## config.mk

```make
export PLATFORM = ihp-sg13g2
export DESIGN_NAME = day10_machine_solver
export DESIGN_NICKNAME = d
export VERILOG_FILES = /design/src/rtl/day10_machine_solver.sv
export SDC_FILE = /design/constraint.sdc
export NUM_CORES = 1
export LEC_CHECK = 0
export ABC_CLOCK_PERIOD_IN_PS = 3200
export BUFFER_PORTS_ARGS = -buffer_cell sg13g2_buf_4
export CORE_ASPECT_RATIO = 0.7
export CORE_UTILIZATION = 61
export DETAILED_ROUTE_END_ITERATION = 10
export PLACE_DENSITY_LB_ADDON = 0.12
export SYNTH_ARGS = -nofsm -noshare
export SYNTH_HDL_FRONTEND = slang
export SYNTH_SLANG_ARGS = --single-unit
```

## constraint.sdc

```tcl
create_clock -name clk -period 3.2 [get_ports clk]
set_clock_uncertainty 0.1 [all_clocks]
set_input_delay 0.48 -clock clk [delete_from_list [all_inputs] [get_ports clk]]
set_output_delay 0.48 -clock clk [all_outputs]
set_load 0.1 [all_outputs]
```

## src/rtl/day10_machine_solver.sv

```systemverilog
// day10_machine_solver
//   Solves one Day 10 machine per transaction. It finds a minimum-size set of
//   buttons whose XORed light masks equal the target light pattern. Candidate
//   subsets are visited in Gray-code order, one per cycle, so each step
//   toggles exactly one button in the running XOR accumulator.
//
// Handshakes (both sides): a transfer happens on a rising clk edge where
//   valid && ready. in_ready is high only in IDLE. out_valid and all result
//   fields hold steady from the rise of out_valid until the edge where
//   out_ready is seen high.
//
// Ports
//   clk, rst_n          clock, asynchronous active-low reset
//   in_valid/in_ready   machine descriptor handshake
//   target_lights       required light pattern (bit i = light i)
//   num_buttons         buttons in use (clamped to MAX_NUM_BUTTONS)
//   button_masks        button b at [b*MAX_NUM_LIGHTS +: MAX_NUM_LIGHTS]
//   out_valid/out_ready result handshake
//   solvable            some subset matches the target
//   min_button_presses  popcount of the best subset (0 when unsolvable)
//   buttons_to_press    best subset, bit b = press button b (0 when unsolvable)
module day10_machine_solver #(
    parameter int MAX_NUM_LIGHTS    = 16,
    parameter int MAX_NUM_BUTTONS   = 13,
    parameter int MAX_NUM_BUTTONS_W = (MAX_NUM_BUTTONS <= 1 ? 1 : $clog2(MAX_NUM_BUTTONS + 1)),
    parameter int MAX_NUM_PRESSES_W = MAX_NUM_BUTTONS_W
) (
    input  logic                                      clk,
    input  logic                                      rst_n,
    input  logic                                      in_valid,
    output logic                                      in_ready,
    input  logic [MAX_NUM_LIGHTS-1:0]                 target_lights,
    input  logic [MAX_NUM_BUTTONS_W-1:0]              num_buttons,
    input  logic [MAX_NUM_BUTTONS*MAX_NUM_LIGHTS-1:0] button_masks,
    output logic                                      out_valid,
    input  logic                                      out_ready,
    output logic                                      solvable,
    output logic [MAX_NUM_PRESSES_W-1:0]              min_button_presses,
    output logic [MAX_NUM_BUTTONS-1:0]                buttons_to_press
);

    localparam int L     = MAX_NUM_LIGHTS;
    localparam int B     = MAX_NUM_BUTTONS;
    localparam int KW    = MAX_NUM_BUTTONS + 1;  // one spare bit so 2^B-1 never wraps
    localparam int IDX_W = (MAX_NUM_BUTTONS <= 1) ? 1 : $clog2(MAX_NUM_BUTTONS);
    localparam int PW    = MAX_NUM_PRESSES_W;

    typedef enum logic [1:0] {IDLE = 2'd0, SEARCH = 2'd1, DONE = 2'd2} state_t;
    state_t state, state_next;

    // Captured descriptor
    logic [L-1:0]                 target_q;
    logic [L-1:0]                 masks_q [B];
    logic [MAX_NUM_BUTTONS_W-1:0] n_q;

    // Search state
    logic [L-1:0]  acc;
    logic [B-1:0]  subset;
    logic [PW-1:0] cnt;
    logic [KW-1:0] k;
    logic          found;
    logic [B-1:0]  best_subset;
    logic [PW-1:0] best_cnt;

    // Search step helpers
    logic [KW-1:0]    k_next;
    logic [KW-1:0]    last_k;
    logic             last;
    logic             match;
    logic [IDX_W-1:0] t;
    logic [MAX_NUM_BUTTONS_W-1:0] n_clamped;

    assign n_clamped = (num_buttons > MAX_NUM_BUTTONS_W'(B)) ? MAX_NUM_BUTTONS_W'(B) : num_buttons;
    assign k_next    = k + KW'(1);
    assign last_k    = (KW'(1) << n_q) - KW'(1);
    assign last      = (k == last_k);
    assign match     = (acc == target_q);

    // Index of the lowest set bit of k_next: the button that flips between
    // Gray codes k and k+1. Only consulted when k < 2^n-1, so t < n.
    always_comb begin
        t = '0;
        for (int i = B - 1; i >= 0; i--) begin
            if (k_next[i]) t = IDX_W'(i);
        end
    end

    // State register
    always_ff @(posedge clk or negedge rst_n) begin
        if (!rst_n) state <= IDLE;
        else        state <= state_next;
    end

    // Next-state logic
    always_comb begin
        state_next = state;
        case (state)
            IDLE:    if (in_valid)               state_next = SEARCH;
            SEARCH:  if (last)                   state_next = DONE;
            DONE:    if (out_valid && out_ready) state_next = IDLE;
            default:                             state_next = IDLE;
        endcase
    end

    // State-decoded outputs
    always_comb begin
        in_ready = (state == IDLE);
    end

    // Datapath and registered result
    always_ff @(posedge clk or negedge rst_n) begin
        if (!rst_n) begin
            target_q           <= '0;
            n_q                <= '0;
            acc                <= '0;
            subset             <= '0;
            cnt                <= '0;
            k                  <= '0;
            found              <= 1'b0;
            best_subset        <= '0;
            best_cnt           <= '0;
            out_valid          <= 1'b0;
            solvable           <= 1'b0;
            min_button_presses <= '0;
            buttons_to_press   <= '0;
            for (int b = 0; b < B; b++) masks_q[b] <= '0;
        end else begin
            case (state)
                IDLE: begin
                    if (in_valid) begin
                        target_q <= target_lights;
                        n_q      <= n_clamped;
                        for (int b = 0; b < B; b++) masks_q[b] <= button_masks[b*L +: L];
                        acc      <= '0;
                        subset   <= '0;
                        cnt      <= '0;
                        k        <= '0;
                        found    <= 1'b0;
                    end
                end
                SEARCH: begin
                    // Strictly smaller count only: ties keep the earliest Gray match
                    if (match && (!found || cnt < best_cnt)) begin
                        best_subset <= subset;
                        best_cnt    <= cnt;
                        found       <= 1'b1;
                    end
                    if (!last) begin
                        k      <= k_next;
                        acc    <= acc ^ masks_q[t];
                        subset <= subset ^ (B'(1) << t);
                        cnt    <= subset[t] ? cnt - PW'(1) : cnt + PW'(1);
                    end
                end
                DONE: begin
                    // First DONE cycle latches the result; it then holds until taken
                    if (!out_valid) begin
                        out_valid          <= 1'b1;
                        solvable           <= found;
                        min_button_presses <= found ? best_cnt : '0;
                        buttons_to_press   <= found ? best_subset : '0;
                    end else if (out_ready) begin
                        out_valid          <= 1'b0;
                        solvable           <= 1'b0;
                        min_button_presses <= '0;
                        buttons_to_press   <= '0;
                    end
                end
                default: ;
            endcase
        end
    end

endmodule
```

Word level (Yosys, flattened, before mapping)

Index checks and enable logic that the tools add are counted.

Add/subtract/negate cells: 4
Order comparisons: 4
Equal/unequal tests: 10
Shift operators: 2
Multiplexer cells: 49
Bitwise logic cells: 3
Reductions and logical operators: 12

Operator list:

| operator                | count |
|---|---|
| $mux W4                 | 20 |
| $mux W13                | 5 |
| $bmux W16 S4            | 1 |
| $mux W16                | 4 |
| $pmux W16 S2            | 1 |
| $mux W14                | 2 |
| $pmux W14 S2            | 1 |
| $pmux W13 S2            | 1 |
| $eq A16 B16 Y1          | 1 |
| $xor A16 B16 Y16        | 1 |
| $add A14 B1 Y14 const B | 1 |
| $eq A14 B14 Y1          | 1 |
| $shl A1 B4 Y14 const A  | 1 |
| $sub A14 B2 Y14 const B | 1 |
| $shl A1 B4 Y13 const A  | 1 |
| $xor A13 B13 Y13        | 1 |
| $ne A2 B2 Y1 const B    | 5 |
| $reduce_and A3 Y1       | 3 |
| $pmux W4 S2             | 1 |
| $mux W1                 | 7 |
| $mux W2                 | 3 |
| $pmux W2 S3             | 1 |
| $reduce_and A2 Y1       | 3 |
| $ge A5 B5 Y1 const B    | 1 |
| 16 further kinds        | 17 |

Register bits after elaboration: 314
Input port bits: 232
Output and inout port bits: 20
Logic and storage cells: 111

Depth between registers and ports, before layout

Gate-level depths: netlist (run 1).

Word-level depth: 21
Depth in mapped cells: 14
Gate-level depth less buffers: 10

Worst setup path before layout (run 1)

Ideal clock, no wire load.

Path kind: register to register
From: reg state[0]
To: reg masks_q[80] (netlist name)
Setup time: 122 ps
Data arrival time: 1,867 ps
Data required time: 2,978 ps
Slack: 1,112 ps
Cell stages (with the launch flop): 8
Buffers on the path: 4
Clock period less this slack: 2,088 ps
Path through: dfrbpq_1 -> nor2_1 -> and2_1 -> buf_1 -> buf_1 -> buf_1 -> buf_1 -> mux2_1

Cells in the longest elaborated chain, start to end: 2

RTL lines:

| element                            | RTL line | RTL |
|---|---|---|
| start, declared                    | 49       | `state_t state, state_next;` |
| start signal, assigned             | 91       | `else state <= state_next;` |
| $logic_not A2 Y1                   | -        |  |
| net in_ready                       | 31       | `output logic in_ready,` |
| $reduce_and A2 Y1 (no source line) | -        |  |
| end, declared                      | 53       | `logic [L-1:0] masks_q [B];` |

The timed path passes the listed nets, and every way through them passes these cells.
A chain may end at the register's enable or synchronous reset.

Worst setup path in the final report (run 1)

From: reg k[0]
To: reg acc[14]

Cells in the longest elaborated chain, start to end: 21
Elaborated cells on any way between the ends: 24
Those cells by class: add/sub: 1; eq/ne: 2; mux: 18; bitwise: 2; reduce/logical: 1

RTL lines:

| element                                      | RTL line | RTL |
|---|---|---|
| start, declared                              | 60       | `logic [KW-1:0] k;` |
| start signal, assigned                       | 149      | `k <= k_next;` |
| $add A14 B1 Y14                              | 74       | `assign k_next = k + KW'(1);` |
| $mux W4 (13 in series)                       | 84       | `if (k_next[i]) t = IDX_W'(i);` |
| $not A4 Y5 (implied by the code)             | 150      | `acc <= acc ^ masks_q[t];` |
| $bmux W16 S4                                 | 150      |  |
| $mux W16 (implied by the code) (2 in series) | 150      |  |
| $xor A16 B16 Y16                             | 150      |  |
| $mux W16                                     | 148      | `if (!last) begin` |
| $pmux W16 S2                                 | 128      | `case (state)` |
| end signal, assigned                         | 150      |  |
| end, declared                                | 57       | `logic [L-1:0] acc;` |

Parallel ways exist; a longest one is shown, timed or not. The select of a mux whose other input is x is not followed.

==> results by group, run 1 <==
Run
  • Max-Cap Viols: 0

Synthesis
  • Most frequent cell after synthesis: mux2_1
  • Post-synth top flop: dfrbpq_1
  • Unique masters post-synth: 33
  • Post-Syn Area: 0.02773 mm²
  • Most frequent cells after synthesis: mux2_1, dfrbpq_1, o21ai_1
  • Net Count, Synth: 1466
  • Avg Inst Size Synth: 22.47 µm²
  • Cell taking the most area after synthesis: dfrbpq_1
  • Yosys warns: 1
  • Synth area leaders: dfrbpq_1, mux2_1, mux4_1
  • Sequential area share after synthesis: 0.5548
  • Synth Register Bits: 314
  • Post-Synthesis Cells: 1234
  • Share of the synthesized area in the top cell type: 0.5548

Clock tree
  • Register clock-pin slew on the reported worst setup and hold paths: 30 ps
  • Clock latency on the worst-skew pair: 310 ps
  • Clock sink total: 314
  • CTS root buffer: buf_8
  • PostCTS Resize Cnt: 0
  • CTS tree: done
  • Post-CTS Hold Fix Bufs: 0
  • H-tree levels: 3
  • Total CTS buffers: 49
  • # Post-CTS Setup Buffers: 0
  • Maximum clock path buffer count: 3

Setup path
  • Worst R2R Start: k[0]$_DFFE_PN0P_
  • CP Capture Point: acc[14]$_DFFE_PN0P_
  • CP Capture Type: flip-flop
  • CP Data Required Time: 3300 ps
  • Type of origin of the critical path: flip-flop
  • Critical path peak fanout: 8
  • Worst R2R End: acc[14]$_DFFE_PN0P_
  • Internal reg-to-reg setup slack: 540 ps
  • CP arrival: 2760 ps
  • CP Class: flip-flop to flip-flop
  • CP startpoint: k[0]$_DFFE_PN0P_
  • Number of cells on the worst reg-to-reg path: 12

Finish
  • Post-layout util: 0.7618
  • P&R area growth vs syn: 21.54%
  • Reg area: 0.01538 mm²
  • Multi-input gate area: 0.01116 mm²
  • Final Instance Area: 0.03370 mm²
  • NumNets Final: 1835
  • Final std cells w/o fill: 1602
  • Share of cells above drive strength 1: 0.1985
  • ANT cells: 0
  • Filler cells: 1670

Floorplan
  • Die X-Extent: 289.8 µm
  • Tap cells: 0
  • Core area: 0.04424 mm²
  • # rows: 46
  • Die ar.: 0.06184 mm²
  • Initial Util: 0.6268
  • Io pins: 252
  • Die Span Y: 213.4 µm

Pwr
  • Pleak: 957.1 nW
  • Pwr/cell area: 468.5 mW/mm²
  • Worst vdd ir: 0.01068 V
  • Tot Pwr: 15.79 mW

Timing
  • Period utilisation layout: 0.8312
  • # setup viols final: 0
  • Final Hold Vio Count: 0
  • Max-fanout violation count: 0
  • Least-Margin Pin Slew: 439.0 ps
  • Min Hold Slack: 199.7 ps
  • Setup TNS: 0 ps
  • Min cycle time layout: 2660 ps
  • Max-slew headroom: 0.8249
  • Fmax: 376.0 MHz
  • Slew Limit Fails: 0
  • PnR worst setup slack: 540.3 ps
  • Unrepaired setup endpoints after global routing: no

Drt
  • Vias per cell: 6.668
  • Vias: 10682
  • DR iter-0 viols: 504
  • Metal4 wire length: 1432 µm
  • Avg WL per Cell: 36.17 µm
  • Routed wire length: 57940 µm
  • Metal2 WL: 29220 µm
  • Top sig layer: Metal5
  • WL Metal3: 27260 µm
  • Final antenna-violating net count: 0
  • DRC violations left: 0
  • Drt pass-1 iters: 4

Placement
  • HPWL Detailed: 46380 µm
  • Place WS: 665.5 ps
  • Placement Cell Area: 0.03163 mm²
  • Cells after DPL: 1552
  • Port Buf Inserts: 251
  • GP Congestion: 0.5651

Global routing
  • GRT overflow: 0
  • Initial antenna violation count: 0
  • Largest net degree at the start of global routing: 9
  • Number of global-route vias before repair: 11688
  • GRT Overall Usage: 0.1214
  • First-pass GRT wire length: 87220 µm

Run status
  • Outcome: complete, no violations

Worst hold path
  • Worst Hold Class: flip-flop to flip-flop
[state kept, by name, summed over array words and instances, names as in the netlist, 13 cells and up]
signal	cells
subset	13
buttons_to_press	13
best_subset	13
acc	16
target_q	16
k	14
masks_q	208
[worst min path at each step]
| stage | startpoint | endpoint | slack (ps) | cells after the start |
|---|---|---|---|---|
| 4_1_cts | best_subset[1]$_DFFE_PN0P_ | buttons_to_press[1]$_DFFE_PN0P_ | 200 | 2 |
| 2_1_floorplan | best_subset[0]$_DFFE_PN0P_ | buttons_to_press[0]$_DFFE_PN0P_ | 180 | 2 |
| 3_3_place_gp | n_q[0]$_DFFE_PN0P_ | n_q[0]$_DFFE_PN0P_ | 190 | 2 |
| 3_5_place_dp | best_subset[1]$_DFFE_PN0P_ | buttons_to_press[1]$_DFFE_PN0P_ | 190 | 2 |
| 6_report | best_subset[1]$_DFFE_PN0P_ | buttons_to_press[1]$_DFFE_PN0P_ | 200 | 2 |
| 5_1_grt | acc[12]$_DFFE_PN0P_ | acc[12]$_DFFE_PN0P_ | 220 | 1 |
[cell families (layout without fill, tap and decap cells)]
| group | after synthesis | in the layout | share of synthesized area |
|---|---|---|---|
| buf+inv | 134 | 502 | 0.04267 |
| xor+xnor | 33 | 33 | 0.01728 |
| mux | 356 | 356 | 0.2452 |
| compound gates | 156 | 156 | 0.06226 |
| flops | 314 | 314 | 0.5548 |
| simple gates | 241 | 241 | 0.07775 |
[placed cells by master (no fill, tap or decap), drive strengths merged]
cell	instances
a21o	30
a21oi	20
a221oi	25
a22oi	28
and2	32
and3	2
and4	4
buf	466
dfrbpq	314
inv	36
mux2	339
mux4	17
nand2	54
nand2b	16
nand3	29
nand3b	6
nand4	14
nor2	39
nor2b	11
nor3	17
nor4	12
o21ai	53
or2	4
or3	1
xnor2	19
xor2	14
[worst max-delay path: stages (launching register included)]
cell	delay, ps
dfrbpq_1	240
buf_1	180
nand4_1	230
buf_1	220
nor3_2	250
nand2_1	360
buf_1	270
mux4_1	230
mux2_1	150
nand2_1	90
a21oi_2	90
xnor2_1	100
nor2_1	40
[power breakdown]
part	internal (mW)	switching [mW]	total, mW
combinational	2.46	1.81	4.27
clock	2.06	1.12	3.18
sequential	7.64	0.701	8.34
total	12.2	3.63	15.8
[final cells by class]
| cell class | instances | share of cell area |
|---|---|---|
| timing repair buffer | 416 | 0.1449 |
| multi-input combinational | 786 | 0.3312 |
| clock buffer | 50 | 0.06149 |
| inverter | 36 | 0.005976 |
| sequential | 314 | 0.4565 |
[layer usage]
layer | up-vias | track usage
Metal5 | - | 0
Metal4 | 6 | 0.001132
Metal3 | 250 | 0.2051
Metal2 | 4982 | 0.2880
Metal1 | 5444 | -
(Power assumes the default switching activity.)
==> run 2, diff against run 1 <==
- ABC_AREA: default -> 1
- ABC_CLOCK_PERIOD_IN_PS: 3200 -> 2500
- CORE_UTILIZATION: 61 -> 57
- clock period: 3.2 -> 2.5 ns (I/O delays scaled with it)
==> results by group, run 2 <==
Run status
  • Outcome: finished with violations
  • Failing checks: setup timing

Pwr
  • Worst vdd ir: 0.01885 V
  • Pwr/cell area: 626.6 mW/mm²
  • Pleak: 1071 nW

Floorplan
  • Die X-Extent: 298.8 µm
  • Io pins: 252
  • Core area: 0.04773 mm²
  • Die Span Y: 219.6 µm
  • # rows: 48
  • Die ar.: 0.06562 mm²
  • Initial Util: 0.5816
  • Tap cells: 0

Synthesis
  • Post-Synthesis Cells: 1557
  • Avg Inst Size Synth: 17.83 µm²
  • Share of the synthesized area in the top cell type: 0.5542
  • Synth area leaders: dfrbpq_1, mux2_1, a21oi_1
  • Post-synth top flop: dfrbpq_1
  • Net Count, Synth: 1789
  • Unique masters post-synth: 30
  • Yosys warns: 1
  • Synth Register Bits: 314
  • Most frequent cell after synthesis: dfrbpq_1
  • Post-Syn Area: 0.02776 mm²
  • Cell taking the most area after synthesis: dfrbpq_1
  • Most frequent cells after synthesis: dfrbpq_1, a21oi_1, mux2_1
  • Sequential area share after synthesis: 0.5542

Setup path
  • Critical path peak fanout: 8
  • CP max-delay cell: dfrbpq_1
  • CP Class: flip-flop to flip-flop
  • Worst R2R Start: k[1]$_DFFE_PN0P_
  • Type of origin of the critical path: flip-flop
  • Internal reg-to-reg setup slack: -210 ps
  • CP Capture Type: flip-flop
  • CP arrival: 2780 ps
  • CP peak stage delay: 180 ps
  • Number of cells on the worst reg-to-reg path: 29
  • Worst R2R End: acc[8]$_DFFE_PN0P_
  • CP Data Required Time: 2580 ps
  • Crit-path most repeated cell: nand2_2

Timing
  • Period utilisation layout: 1.082
  • Fmax: 369.6 MHz
  • PnR worst setup slack: -205.5 ps
  • Final Hold Vio Count: 0
  • Slew Limit Fails: 0
  • Least-Margin Pin Slew: 376.8 ps
  • Min cycle time layout: 2705 ps
  • Max-fanout violation count: 0
  • Min Hold Slack: 148.6 ps
  • Unrepaired setup endpoints after global routing: yes
  • # setup viols final: 19
  • Max-slew headroom: 0.8497

Finish
  • Largest reg by FF count: masks_q
  • NumNets Final: 2288
  • Top Registers: masks_q: 208 flops, acc: 16 flops, target_q: 16 flops
  • Share of cells above drive strength 1: 0.2253
  • Post-layout util: 0.7496
  • Commonest non-fill, non-tap cell in the layout: dfrbpq_1
  • ANT cells: 0
  • Final Instance Area: 0.03577 mm²
  • Max FFs per register: 208
  • P&R area growth vs syn: 28.88%
  • Commonest cells after routing, fill and taps aside: dfrbpq_1, buf_4, buf_1, mux2_1, o21ai_1

Drt
  • Vias per cell: 6.177
  • Drt pass-1 iters: 4
  • Vias: 12693
  • Routed wire length: 63120 µm
  • DRC violations left: 0
  • Final antenna-violating net count: 0
  • DR iter-0 viols: 677
  • Avg WL per Cell: 30.72 µm

Global routing
  • GRT overflow: 0
  • GRT Overall Usage: 0.1245
  • Initial antenna violation count: 0
  • First-pass GRT wire length: 95980 µm
  • Number of global-route vias before repair: 13635
  • Largest net degree at the start of global routing: 9

Placement
  • GP Congestion: 0.5568
  • Place WS: -201.5 ps
  • Port Buf Inserts: 251
  • HPWL Detailed: 50200 µm
  • Placement Cell Area: 0.03271 mm²

Clock tree
  • Clock latency on the worst-skew pair: 310 ps
  • Maximum clock path buffer count: 3
  • Total CTS buffers: 49
  • Clock sink total: 314
  • Register clock-pin slew on the reported worst setup and hold paths: 30 ps
  • CTS root buffer: buf_8
  • CTS tree: done
  • H-tree levels: 3
  • Post-CTS Hold Fix Bufs: 0

Worst hold path
  • Hold endpoint: masks_q[93]$_DFFE_PN0P_
  • Worst Hold Class: input port to flip-flop
  • HP Start: button_masks[125]
  • Hold Path Depth: 3

Run
  • Max-Cap Viols: 0
-- run 2: kinds of logic (layout without fill, tap and decap cells) --
group	count (synthesis)	after routing	synth area share
xor gates and xnor gates	26	26	0.01360
AOI/OAI and AO/OA	369	369	0.1244
muxes	170	170	0.1111
and+or+nand+nor	441	441	0.1333
DFF	314	314	0.5542
buffers and inverters	237	735	0.06334
-- run 2: final cells by class --
type,count,area (µm²)
Clock buffer,50,2072
Timing Repair Buffer,548,6741
Sequential cell,314,15390
Inverter,137,765.7
Multi-Input combinational cell,1006,10810
Fill cell,1964,11950
-- run 2: worst max-delay path: cells and delay by family, from the launching register on --
family          cells  cell delay (ps)
compound gates      4              390
buf+inv             7              640
flops               1              180
simple gates       18             1260
-- run 2: what timing repair did --
item                                   in CTS  in global routing
gates cloned                                0                  0
pin swaps                                  40                 55
setup buffers                              26                 16
setup endpoints to repair                  19                 21
endpoints found under the hold margin       0                  0
gates resized for setup                    52                 63
-- run 2: stage by stage --
stage | TNS, ps | power [mW] | std cells
final | -2569 | 22.41 | 2055
after global routing | -6387 | 23.41 | 2055
after CTS | -1806 | 21.69 | 2047
after detailed placement | -2114 | 17.13 | 1973
after global placement | -169.1 | 16.92 | 1973
after floorplan | 0 | 14.83 | 1557
-- run 2: worst max path at each step --
stage	to	start	slack [ps]
after floorplan	acc[13]$_DFFE_PN0P_	k[1]$_DFFE_PN0P_	20
after global placement	acc[2]$_DFFE_PN0P_	k[0]$_DFFE_PN0P_	-80
after detailed placement	acc[2]$_DFFE_PN0P_	k[3]$_DFFE_PN0P_	-200
after CTS	acc[2]$_DFFE_PN0P_	k[3]$_DFFE_PN0P_	-130
after global routing	acc[3]$_DFFE_PN0P_	k[1]$_DFFE_PN0P_	-380
final	acc[8]$_DFFE_PN0P_	k[1]$_DFFE_PN0P_	-210
-- run 2: where the power goes --
part           switching [mW]  internal, mW
clock                    1.45          2.64
sequential              0.838          9.72
combinational            3.80          3.97
total                    6.09          16.3
-- run 2: layer usage --
layer,share of wire,track usage,routed length [µm]
Metal5,0.00013,0,8
Metal3,0.48,0.2136,30010
Metal4,0.029,0.002759,1849
Metal2,0.50,0.2891,31250
==> run 3, diff against run 2 <==
- ABC_CLOCK_PERIOD_IN_PS: 2500 -> 3130
- CORE_UTILIZATION: 57 -> 61
- clock period: 2.5 -> 3.13 ns (I/O delays scaled with it)
==> results by group, run 3 (synthesized netlist as in run 2, its figures left out) <==
Placement
  • HPWL Detailed: 49290 µm
  • Port Buf Inserts: 251
  • Place WS: 62.99 ps
  • Cells after DPL: 1905
  • GP Congestion: 0.5602

Clock tree
  • H-tree levels: 3
  • Post-CTS Hold Fix Bufs: 0
  • Clock sink total: 314
  • Maximum clock path buffer count: 3
  • Total CTS buffers: 49
  • Register clock-pin slew on the reported worst setup and hold paths: 30 ps
  • CTS root buffer: buf_8
  • CTS tree: done
  • Clock latency on the worst-skew pair: 310 ps

Global routing
  • GRT Overall Usage: 0.1274
  • Largest net degree at the start of global routing: 9
  • Initial antenna violation count: 0
  • Number of global-route vias before repair: 13027
  • GRT overflow: 0
  • First-pass GRT wire length: 92170 µm

Setup path
  • CP arrival: 3010 ps
  • Worst R2R End: acc[3]$_DFFE_PN0P_
  • CP startpoint: k[1]$_DFFE_PN0P_
  • CP Class: flip-flop to flip-flop
  • Type of origin of the critical path: flip-flop
  • Internal reg-to-reg setup slack: 190 ps
  • CP Capture Type: flip-flop
  • Critical path peak fanout: 8
  • CP Data Required Time: 3210 ps
  • Worst R2R Start: k[1]$_DFFE_PN0P_
  • Number of cells on the worst reg-to-reg path: 21

Timing
  • # setup viols final: 0
  • Slew Limit Fails: 0
  • Least-Margin Pin Slew: 275.5 ps
  • Min cycle time layout: 2938 ps
  • Max-slew headroom: 0.8901
  • Fmax: 340.3 MHz
  • PnR worst setup slack: 191.8 ps
  • Final Hold Vio Count: 0
  • Min Hold Slack: 187.9 ps
  • Max-fanout violation count: 0
  • Setup TNS: 0 ps
  • Period utilisation layout: 0.9387

Worst hold path
  • Worst Hold Class: flip-flop to flip-flop
  • Hold Path Depth: 2
  • Hold endpoint: buttons_to_press[0]$_DFFE_PN0P_
  • HP Start: buttons_to_press[0]$_DFFE_PN0P_

Finish
  • Largest reg by FF count: masks_q
  • Commonest non-fill, non-tap cell in the layout: dfrbpq_1
  • NumNets Final: 2200
  • Share of cells above drive strength 1: 0.1835
  • ANT cells: 0
  • Top Registers: masks_q: 208 flops, acc: 16 flops, target_q: 16 flops
  • Commonest cells after routing, fill and taps aside: dfrbpq_1, buf_4, buf_1, a21oi_1, mux2_1
  • Post-layout util: 0.7711
  • Final std cells w/o fill: 1967
  • Max FFs per register: 208
  • P&R area growth vs syn: 22.88%
  • Filler cells: 1758

Floorplan
  • Core area: 0.04424 mm²
  • # rows: 46
  • Tap cells: 0
  • Die Span Y: 213.5 µm
  • Io pins: 252
  • Die ar.: 0.06190 mm²
  • Initial Util: 0.6275
  • Die X-Extent: 290.0 µm

Drt
  • Final antenna-violating net count: 0
  • DRC violations left: 0
  • Drt pass-1 iters: 5
  • DR iter-0 viols: 548
  • Vias: 12323
  • Routed wire length: 61280 µm
  • Vias per cell: 6.265
  • Avg WL per Cell: 31.15 µm

Pwr
  • Pwr/cell area: 489.4 mW/mm²
  • Worst vdd ir: 0.008944 V
  • Pleak: 921.2 nW

Run
  • Max-Cap Viols: 0

Run status
  • Outcome: complete, no violations
run 3: changes by cell type in the layout (fill, tap and decap cells not counted), moves of 6 or more:
cell     previous run  this run
buf_8              37        12
buf_16             49        41
nand2_1           104       110
buf_2              39        21
nor2b_2            10         1
nor2b_1            20        29
nor2_1            109       115
nand2_2            23        17
a21oi_2            20         6
buf_1             207       183
a21oi_1           157       171
buf_4             266       253
nor2_2             10         4
run 3: per-layer routing:
metal | wire length (µm) | global-route usage
Metal2 | 29820 | 0.2931
Metal3 | 29810 | 0.2216
Metal4 | 1655 | 0.002405
Metal5 | 0 | 0
run 3: critical path, stage by stage, from the launching register on:
cell      delay [ps]
dfrbpq_2         220
nand2_2           80
nor2_2            80
nand4_1          140
nor3_2           180
nand4_1          140
buf_1            170
nand2_1           90
nand2_1           80
inv_1             40
o21ai_1           60
nand2_1           60
a21oi_2          140
inv_2            150
buf_2            160
buf_1            150
nand2_1           80
o21ai_1          170
a22oi_1          200
a21o_1           170
nor2b_1           70
nor3_1            80
run 3: worst max path at each step:
| stage | end | slack [ps] | depth (start not counted) |
|---|---|---|---|
| 2_1_floorplan | acc[13]$_DFFE_PN0P_ | 650 | 28 |
| 3_3_place_gp | acc[1]$_DFFE_PN0P_ | 130 | 26 |
| 3_5_place_dp | acc[6]$_DFFE_PN0P_ | 60 | 25 |
| 4_1_cts | acc[3]$_DFFE_PN0P_ | 40 | 27 |
| 5_1_grt | acc[10]$_DFFE_PN0P_ | -40 | 27 |
| 6_report | acc[3]$_DFFE_PN0P_ | 190 | 21 |
run 3: power by group:
group	internal, mW	switching [mW]
Sequential	7.76	0.683
Combinational	2.24	2.75
Clock	2.11	1.15
run 3: repair_timing:
action                     4_1_cts  5_1_grt
setup buffers                    0       12
setup endpoints to repair        0       19
gates resized for setup          0       26
run 3: final cells by class:
class | count | area [µm²] | share of cell area
flip-flops and latches | 314 | 15390 | 0.4511
multi-input cells | 1006 | 10640 | 0.3118
repair buffers | 460 | 5262 | 0.1543
clock buffers | 50 | 2072 | 0.06074
inverters | 137 | 753.0 | 0.02207
run 3: metrics by stage:
step                total power, mW  instance area, µm²
floorplan                     11.84               27760
CTS                           16.52               33940
detailed placement            13.26               31870
finish                        16.69               34110
global route                  17.44               34110
global placement              13.07               31870
